### src/rtl/button_pkg.sv
// Shared types and constants for the push-button debouncer and its helpers.
package button_pkg;

    typedef enum logic [1:0] {
        IDLE,
        PRESS_WAIT,
        PRESSED,
        RELEASE_WAIT
    } debounce_state_t;

    localparam int                      GLITCH_WIDTH = 8;
    localparam logic [GLITCH_WIDTH-1:0] GLITCH_MAX   = 8'd255;

    // Debug counter that parks at its maximum instead of wrapping.
    function automatic logic [GLITCH_WIDTH-1:0] sat_inc(input logic [GLITCH_WIDTH-1:0] v);
        return (v == GLITCH_MAX) ? v : v + 1'b1;
    endfunction

endpackage

### src/rtl/sync_chain.sv
// Multi-flop synchroniser for a single asynchronous input; reusable for any
// slow asynchronous pin (buttons, switches, reset request lines).
module sync_chain #(
    parameter int SYNC_STAGES = 2
) (
    input  logic clk,
    input  logic reset,
    input  logic d,
    output logic q
);

    logic [SYNC_STAGES-1:0] ff;

    // NOTE: sequential state is always written with <= so every flop samples
    // the pre-edge value of its neighbour; blocking here would collapse the chain.
    always_ff @(posedge clk or negedge reset) begin
        if (!reset) begin
            ff <= '0;
        end else begin
            ff <= {ff[SYNC_STAGES-2:0], d};
        end
    end

    assign q = ff[SYNC_STAGES-1];

endmodule

### src/rtl/button_debouncer.sv
// Synchronises and debounces a raw button pin, producing a clean level, press/
// release pulses and a glitch count. Define AUTO_REPEAT_EN for held-key repeat.
module button_debouncer
    import button_pkg::*;
#(
    parameter int DEBOUNCE_CYCLES = 1000000,
    parameter int CNT_WIDTH       = 32,
    parameter int SYNC_STAGES     = 2,
    parameter int REPEAT_DELAY    = 50000000,
    parameter int REPEAT_PERIOD   = 10000000
) (
    input  logic                    clk,
    input  logic                    reset,
    input  logic                    btn_in,
    output logic                    btn_level,
    output logic                    press_pulse,
    output logic                    release_pulse,
    output logic [GLITCH_WIDTH-1:0] glitch_count
);

    localparam logic [CNT_WIDTH-1:0] CNT_LAST = CNT_WIDTH'(DEBOUNCE_CYCLES - 1);

    debounce_state_t      state;
    logic [CNT_WIDTH-1:0] cnt;
    logic                 s;

`ifdef AUTO_REPEAT_EN
    localparam logic [CNT_WIDTH-1:0] RPT_DELAY_LAST  = CNT_WIDTH'(REPEAT_DELAY - 1);
    localparam logic [CNT_WIDTH-1:0] RPT_PERIOD_LAST = CNT_WIDTH'(REPEAT_PERIOD - 1);

    logic [CNT_WIDTH-1:0] rpt_cnt;
    logic                 rpt_armed;  // first repeat already fired; use the period
`endif

    sync_chain #(
        .SYNC_STAGES(SYNC_STAGES)
    ) u_sync (
        .clk  (clk),
        .reset(reset),
        .d    (btn_in),
        .q    (s)
    );

    always_ff @(posedge clk or negedge reset) begin
        if (!reset) begin
            state         <= IDLE;
            cnt           <= '0;
            btn_level     <= 1'b0;
            press_pulse   <= 1'b0;
            release_pulse <= 1'b0;
            glitch_count  <= '0;
`ifdef AUTO_REPEAT_EN
            rpt_cnt       <= '0;
            rpt_armed     <= 1'b0;
`endif
        end else begin
            press_pulse   <= 1'b0;
            release_pulse <= 1'b0;

            unique case (state)
                IDLE: begin
                    if (s) begin
                        state <= PRESS_WAIT;
                        cnt   <= '0;
                    end
                end

                PRESS_WAIT: begin
                    if (!s) begin
                        state        <= IDLE;
                        glitch_count <= sat_inc(glitch_count);
                    end else if (cnt == CNT_LAST) begin
                        state       <= PRESSED;
                        btn_level   <= 1'b1;
                        press_pulse <= 1'b1;
                    end else begin
                        cnt <= cnt + 1'b1;
                    end
                end

                PRESSED: begin
                    if (!s) begin
                        state <= RELEASE_WAIT;
                        cnt   <= '0;
                    end
`ifdef AUTO_REPEAT_EN
                    else if (rpt_cnt == (rpt_armed ? RPT_PERIOD_LAST : RPT_DELAY_LAST)) begin
                        press_pulse <= 1'b1;
                        rpt_cnt     <= '0;
                        rpt_armed   <= 1'b1;
                    end else begin
                        rpt_cnt <= rpt_cnt + 1'b1;
                    end
`endif
                end

                RELEASE_WAIT: begin
                    // The repeat counter is frozen here so a release glitch
                    // does not restart the initial repeat delay.
                    if (s) begin
                        state        <= PRESSED;
                        glitch_count <= sat_inc(glitch_count);
                    end else if (cnt == CNT_LAST) begin
                        state         <= IDLE;
                        btn_level     <= 1'b0;
                        release_pulse <= 1'b1;
`ifdef AUTO_REPEAT_EN
                        rpt_cnt       <= '0;
                        rpt_armed     <= 1'b0;
`endif
                    end else begin
                        cnt <= cnt + 1'b1;
                    end
                end

                default: state <= IDLE;
            endcase
        end
    end

endmodule

### config.mk
export PLATFORM = asap7
export DESIGN_NAME = button_debouncer
export DESIGN_NICKNAME = d
export VERILOG_FILES = /design/src/rtl/button_pkg.sv /design/src/rtl/sync_chain.sv /design/src/rtl/button_debouncer.sv
export SDC_FILE = /design/constraint.sdc
export NUM_CORES = 1
export LEC_CHECK = 0
export BUFFER_PORTS_ARGS = -buffer_cell BUFx3_ASAP7_75t_R
export CORE_MARGIN = 1
export CORE_UTILIZATION = 55
export CORNER = BC
export CTS_BUF_LIST = BUFx16f_ASAP7_75t_R
export DETAILED_ROUTE_END_ITERATION = 8
export PLACE_DENSITY_LB_ADDON = 0.3
export SYNTH_ARGS = -nofsm -noshare
export SYNTH_HDL_FRONTEND = slang
export SYNTH_SLANG_ARGS = --single-unit
export TNS_END_PERCENT = 5
### constraint.sdc
# times in ps, capacitances in fF
create_clock -name clk -period 470 [get_ports clk]
set_clock_uncertainty 10 [all_clocks]
set_input_delay 117.5 -clock clk [delete_from_list [all_inputs] [get_ports clk]]
set_output_delay 117.5 -clock clk [all_outputs]
set_load 2 [all_outputs]
Word level (Yosys, flattened, before mapping) --
Index checks and enable logic that the tools add are counted.
Storage, ports and cells: register bits after elaboration 47, bits in latches 0, RAM bits 0, ROM bits 0, bits of input ports 3, output and inout port bits 11, logic and storage cells 57, memories kept 0
Operators by class: add/subtract/negate cells 2, multipliers 0, divide/modulo/power cells 0, order comparisons 0, equal/unequal tests 15, shift operators 0, multiplexer cells 27, bitwise logic cells 0, reduce and logical (&&, ||, !) cells 6
Operators with widths (count):
- 2-to-1 mux 32 bit | 5
- one-hot mux 32 bit (4 select lines) | 1
- adder 32 x 1 -> 32 bit (second input constant) | 1
- equality test 32 x 20 -> 1 bit (second input constant) | 1
- 2-to-1 mux 8 bit | 3
- one-hot mux 8 bit (2 select lines) | 1
- 2-to-1 mux 2 bit | 6
- inequality test 2 bit (second input constant) | 5
- 2-to-1 mux 1 bit | 9
- adder 8 x 1 -> 8 bit (second input constant) | 1
- equality test 8 bit (second input constant) | 1
- one-hot mux 2 bit (4 select lines) | 1
- AND reduction 4 bit | 2
- inequality test 2 x 1 -> 1 bit (second input constant) | 3
- AND reduction 5 bit | 1
- equality test 2 bit (second input constant) | 2
- inequality test 3 x 2 -> 1 bit (second input constant) | 1
- inequality test 3 bit (second input constant) | 1
- AND reduction 3 bit | 1
- equality test 2 x 1 -> 1 bit (second input constant) | 1
- zero test 2 bit | 1
- one-hot mux 1 bit (2 select lines) | 1
- nonzero test 2 bit | 1

Longest topological paths before layout --
Gate-level depths: netlist of the first run.
depth in word-level cells 4, mapped depth 8, depth with buffers taken out 7

Cells and area by module --
A second synthesis of the first run with hierarchy kept.
Unflattened totals: cells, all modules 289, area total of the unflattened synthesis 40.591 um2
Modules (own cells, without submodules):
- button_debouncer | times used 1, cells each 284, area each 39.643 um2, sequential area each 17.059 um2
- sync_chain | times used 1, cells each 5, area each 0.948 um2, sequential area each 0.758 um2

Worst setup path before layout of the first run --
OpenSTA, ideal clock, no wires.
kind flip-flop to flip-flop, from register cnt[0], to register cnt[21], library setup time 15.4 ps, arrival 250.2 ps, required time 444.6 ps, setup slack 194.5 ps, cell stages (with the launch flop) 8, path buffers 1, period minus slack after synthesis 275.5 ps, cells stage by stage DFFASRHQNx1 -> OR5x1 -> OR2x2 -> BUFx6f -> OR5x1 -> OR4x1 -> OR4x1 -> NAND3x1
Between the ends: longest elaborated chain between the ends 4, elaborated cells between the ends (all ways) 6, classes of those cells 1 x add/sub; 1 x eq/ne; 4 x mux
RTL lines:
- start, declared | RTL line button_debouncer.sv:24 | logic [CNT_WIDTH-1:0] cnt;
- start signal, assigned | RTL line button_debouncer.sv:77 | cnt <= cnt + 1'b1;
- start signal, assigned | RTL line button_debouncer.sv:112 | cnt <= cnt + 1'b1;
- adder 32 x 1 -> 32 bit or equality test 32 x 20 -> 1 bit (tied branches)
- 2-to-1 mux 32 bit * | RTL line button_debouncer.sv:72, button_debouncer.sv:103
- 2-to-1 mux 32 bit, on equally long branches | RTL line button_debouncer.sv:100, button_debouncer.sv:69
- one-hot mux 32 bit (4 select lines) * | RTL line button_debouncer.sv:60 | unique case (state)
Mark *: on every way between the ends. The rest lies on a longest branch, timed or not. The select of a mux whose other input is x is not followed. A chain may end at the register's enable or synchronous reset.

Final worst setup path of the first run --
from register cnt[11], to register cnt[1]
Between the ends: longest elaborated chain between the ends 4, elaborated cells between the ends (all ways) 5, classes of those cells 1 x eq/ne; 4 x mux
RTL lines (RTL line):
- equality test 32 x 20 -> 1 bit * | button_debouncer.sv:72, button_debouncer.sv:103
- 2-to-1 mux 32 bit *
- 2-to-1 mux 32 bit, on equally long branches
- one-hot mux 32 bit (4 select lines) *
Marks and branches as above.

==> run_results.csv, run 1 <==
group,metric,value,unit
floorplanning,design.core.area,72.32,um^2
timing,rsz0062_at_grt,"no",
critical_path,rr_endpoint,"cnt[1]",
critical_path,reg2reg_from,"cnt[11]",
yosys,syn_avg_cell_area,0.1347,um^2
yosys,synth.most_common_cell,"DFFASRHQNx1",
pwr,leakage,22.51,nW
critical_path,reg2reg_depth,7,
timing,setup_slack,159.0,ps
floorplanning,die_h,10.68,um
clock_network,post-cts-setup-buffer-count,0,
critical_path,cp.required,478,ps
yosys,seq_area_frac_synth,0.4295,
yosys,synth-seq-cells,47,
global_route,grt_pass1_wl,1296,um
timing,fin_crit_sh,0.6616,
yosys,yosysTopAreaCellShare,0.4295,
critical_path,crit_arrival,319,ps
yosys,synth-async-reset-ratio,1.000,
timing,final.setup.tns,0,ps
worst_hold_path,hold_start,"u_sync.ff[0]",
floorplanning,die_w,10.68,um
critical_path,cp-end-kind,"flip-flop",
detailed_routing,via_per_inst,7.256,
yosys,synth_top_cells_by_area,"DFFASRHQNx1, OR3x1, AO21x1",
timing,period_minus_slack,311.0,ps
global_route,grt_start_max_net_pins,48,
clock_network,clockBufferDepth,2,
global_route,first_global_vias,2884,
floorplanning,rows,31,
critical_path,critPathMaxFanout,22,
timing,final_max_slew_viol_count,0,
worst_hold_path,worstHoldPathCells,1,
finish,nets,362,
critical_path,start_kind,"flip-flop",
critical_path,regToRegSetupSlack,159,ps
pwr,powerDensity,7725,mW/mm^2
timing,finalHoldViolCount,0,
floorplanning,initial_core_util,0.5736,
worst_hold_path,hold_class,"flip-flop to flip-flop",
yosys,synthesis.area,41.48,um^2
timing,setup_violations,0,
placement,placedCellCount,414,
detailed_routing,wire_per_inst,1.827,um
detailed_routing,firstDrtPassIters,4,
flow_run,drv_cap,0,
pwr,totalPowerFinal,0.3638,mW
detailed_routing,ant_nets,0,
placement,routabilityCongestion,0.5249,
yosys,synth.distinct_cells,28,
detailed_routing,routed_wl,771,um
clock_network,root_buffer,"BUFx16f",
clock_network,cts_num_sinks,47,
clock_network,post_cts_resize_count,0,
placement,dp_hpwl,543.5,um
outcome,status,"finished, final reports clean",
finish,final_layout_size_suffix_gt1_frac,0.1389,
yosys,syn_inst,308,
pwr,max-vdd-ir-drop,0.003220,V
yosys,synthFlopType,"DFFASRHQNx1",
detailed_routing,drc,0,
finish,synthToLayoutAreaGrowth,13.53,%
clock_network,clkTransAtPathRegs,11,ps
placement,io_buffers,13,
clock_network,clock_latency,33,ps
placement,dp_slack,165.4,ps
timing,timing.slew.headroom,0.6302,
timing,max_freq,3.216,GHz
floorplanning,ios,14,
clock_network,numCtsBuffers,5,
clock_network,h-tree-depth,2,
clock_network,cts_tree,"built",
yosys,synth_top_cell_by_area,"DFFASRHQNx1",
detailed_routing,drtIter0Drc,54,
detailed_routing,via_count,3062,
finish,fin_cells,422,
finish,antenna-diode-count,0,
timing,tightest_slew,118.3,ps
floorplanning,dieArea,114.1,um^2
worst_hold_path,min_to,"u_sync.ff[1]",
clock_network,cts_hold_buffers,0,
global_route,overflow,0,
yosys,synth.top_cells.by_count,"DFFASRHQNx1, INVx1, OR3x1, AO21x1, OR4x1",
critical_path,crit_type,"flip-flop to flip-flop",
yosys,yosys_warnings,1,
global_route,gr-usage-all-layers,0.08652,
-- worst max-delay path, cell delays in order, from the launching register on --
cell         delay, ps
DFFASRHQNx1         59
AND4x1              28
AND5x1              30
AND5x1              37
AO21x1              62
INVx2               29
OA211x2             31
INVx1                6
-- cell usage in the layout (no fill, tap or decap), drive strengths merged --
cell       count
NOR3           2
AO22           5
DFFASRHQN     47
XOR2           1
OR4           17
TIEHI         47
OR2            7
OA211          5
INV           46
NAND3          3
AO21          23
AND3          15
OA21           6
AOI21          9
AO221          1
AND5           9
AND2           3
OR5           13
OR3           26
NAND2         15
XNOR2          5
AND4           8
BUF           20
OAI21         11
NOR2          16
-- cell families after synthesis --
group                  Yosys count  share of synthesized area
AO/OA/AOI/OAI                   60                     0.1529
XOR/XNOR                         6                    0.02320
buffers and inverters           60                    0.07768
flip-flops                      47                     0.4295
other                            1                   0.001054
AND/OR/NAND/NOR                134                     0.3156
-- sequential cells by signal, indices dropped and copies added (netlist names) --
signal	cells
btn_level	1
u_sync.ff	2
state	2
cnt	32
glitch_count	8
press_pulse	1
release_pulse	1
-- worst max-delay path by stage --
| stage | start | to | slack [ps] | cells past startpoint |
|---|---|---|---|---|
| finish | cnt[11] | cnt[1] | 159 | 7 |
| global route | cnt[11] | cnt[1] | 153 | 7 |
| CTS | cnt[11] | cnt[1] | 164 | 7 |
| detailed placement | cnt[11] | cnt[1] | 165 | 7 |
| global placement | cnt[11] | cnt[1] | 169 | 7 |
| floorplan | cnt[0] | cnt[21] | 194 | 7 |
-- layout make-up --
cell class | count | area (um^2)
Clock buffer | 5 | 1.604
Clock inverter | 3 | 0.2041
Fill cell | 371 | 25.22
Inverter | 43 | 1.895
Multi-Input combinational cell | 200 | 20.40
Sequential cell | 47 | 17.82
Tap cell | 62 | 1.808
Tie cell | 47 | 2.056
Timing Repair Buffer | 15 | 1.312
-- where the power goes --
group          leakage [nW]  total, mW  switching (mW)  internal, mW
Combinational          15.9     0.0734          0.0378        0.0355
Clock                  1.76      0.160          0.0604        0.0997
Sequential             4.84      0.130          0.0170         0.113
-- stage by stage --
step           cell area (um^2)  utilization  hold slack, ps
3_3_place_gp              45.29       0.6262           21.19
2_1_floorplan             43.49            -           20.83
5_1_grt                   47.09       0.6512           24.01
3_5_place_dp              45.29       0.6262           22.76
4_1_cts                   47.09       0.6512           22.37
6_report                  47.09       0.6512           22.30
-- routing by layer --
metal	GRT usage	wire length, um	vias to the layer above
M2	0.1925	272	1693
M6	0	0	0
M1	-	-	1151
M7	0	0	-
M5	0.01800	14	0
M3	0.1913	421	199
M4	0.01623	63	19
(Power assumes the default switching activity.)
==> inputs of run 2 (changes only) <==
==> constraint.sdc (replaced) <==
# times in ps, capacitances in fF
create_clock -name clk -period 260 [get_ports clk]
set_clock_uncertainty 10 [all_clocks]
set_input_delay 65 -clock clk [delete_from_list [all_inputs] [get_ports clk]]
set_output_delay 65 -clock clk [all_outputs]
set_load 2 [all_outputs]
==> run 2 against run 1 <==
  * Combinational power increased by 100%
  * Maximum frequency grew 23%
  * Hold slack lost 1.9 ps
  * Sequential power increased by 77%
  * Cell count up 7.6%
  * Critical path type unchanged
  * Highest routed layer unchanged
==> run_results.csv, run 2 (synthesis gave the netlist of run 1 again) <==
group,metric,value,unit
placement,io_buffers,13,
timing,final_max_slew_viol_count,0,
clock_network,post-cts-setup-buffer-count,0,
critical_path,crit_arrival,261,ps
finish,regArea,17.82,um^2
floorplanning,dieArea,114.1,um^2
global_route,grt_start_max_net_pins,48,
clock_network,root_buffer,"BUFx16f",
finish,final_cell_mix,"BUFx3, DFFASRHQNx1, TIEHIx1",
finish,antenna-diode-count,0,
global_route,overflow,0,
clock_network,numCtsBuffers,5,
critical_path,cp-end-kind,"flip-flop",
placement,routabilityCongestion,0.5707,
worst_hold_path,hold_start,"btn_in",
critical_path,cp.required,267,ps
floorplanning,ios,14,
clock_network,clock_latency,32,ps
pwr,totalPowerFinal,0.6598,mW
timing,finalHoldViolCount,0,
timing,timing.slew.headroom,0.6062,
timing,period_minus_slack,253.3,ps
placement,place_area,48.17,um^2
finish,multi_input_area,20.40,um^2
finish,reg_top3,"cnt (32), glitch_count (8)",
finish,final_layout_size_suffix_gt1_frac,0.2092,
timing,fin_crit_sh,0.9741,
clock_network,post_cts_resize_count,0,
critical_path,crit_path_start,"cnt[9]",
placement,dp_hpwl,571.7,um
finish,largest_reg_flops,32,
finish,final_area,49.89,um^2
clock_network,h-tree-depth,2,
detailed_routing,via_count,3230,
timing,final.setup.tns,0,ps
clock_network,cts_num_sinks,47,
flow_run,drv_cap,0,
detailed_routing,routed_wl,800,um
placement,dp_slack,7.675,ps
pwr,powerDensity,13220,mW/mm^2
clock_network,cts_tree,"built",
pwr,leakage,27.10,nW
timing,rsz0062_at_grt,"no",
critical_path,start_kind,"flip-flop",
floorplanning,initial_core_util,0.5736,
critical_path,critPathMaxFanout,7,
outcome,status,"finished, final reports clean",
detailed_routing,firstDrtPassIters,4,
floorplanning,rows,31,
pwr,max-vdd-ir-drop,0.003936,V
critical_path,crit_type,"flip-flop to flip-flop",
floorplanning,die_w,10.68,um
worst_hold_path,hold_class,"input pin to flip-flop",
detailed_routing,ant_nets,0,
timing,max_freq,3.948,GHz
finish,largest_register,"cnt",
global_route,first_global_vias,2873,
floorplanning,design.core.area,72.32,um^2
timing,holdWs,20.35,ps
global_route,grt_pass1_wl,1311,um
timing,tightest_slew,126.0,ps
timing,setup_slack,6.735,ps
finish,final_common_cell,"BUFx3",
detailed_routing,wire_per_inst,1.762,um
finish,nets,395,
clock_network,clockBufferDepth,2,
clock_network,clkTransAtPathRegs,10,ps
finish,fillers,382,
timing,setup_violations,0,
critical_path,reg2reg_from,"cnt[9]",
global_route,gr-usage-all-layers,0.08926,
floorplanning,die_h,10.68,um
detailed_routing,drtIter0Drc,65,
clock_network,cts_hold_buffers,0,
finish,synthToLayoutAreaGrowth,20.28,%
detailed_routing,drc,0,
detailed_routing,via_per_inst,7.115,
-- run 2: metal layers --
metal | share of wire | routed length [um] | global-route usage
M2 | 0.35 | 282 | 0.1989
M3 | 0.54 | 429 | 0.1957
M4 | 0.093 | 74 | 0.01767
M5 | 0.016 | 13 | 0.01950
M6 | 0 | 0 | 0
M7 | 0 | 0 | 0
-- run 2: area by class of cell --
class	instances	area share
flip-flops and latches	47	0.3571
clock buffers	5	0.03214
inverters	43	0.03799
tie cells	47	0.04120
repair buffers	48	0.08416
clock inverters	2	0.002338
multi-input cells	200	0.4088
well taps	62	0.03624
-- run 2: final timing paths --
check | to | slack [ps] | cells past startpoint
max | cnt[18] | 7 | 7
min | u_sync.ff[0] | 20 | 1
max reg2reg | cnt[18] | 7 | 7
min reg2reg | u_sync.ff[1] | 23 | 1
max in group asynchronous | cnt[23] | 173 | 1
min in group asynchronous | cnt[16] | 32 | 1
-- run 2: report_power, final --
group	internal [mW]	total [mW]	leakage [nW]	switching, mW
sequential	0.205	0.230	4.84	0.0251
clock	0.178	0.283	1.70	0.105
combinational	0.0722	0.147	20.6	0.0750
-- run 2: metrics by stage --
stage               utilization  std cells
CTS                      0.6899        454
global placement         0.6661        447
global route             0.6899        454
floorplan                     -        354
finish                   0.6899        454
detailed placement       0.6661        447
-- run 2: worst max-delay path, stage by stage (launching register included) --
cell         delay, ps
DFFASRHQNx1         50
OR5x1               39
OR4x1               32
BUFx3               21
OR3x1               27
OR5x1               36
AOI21x1             10
AO21x1              14
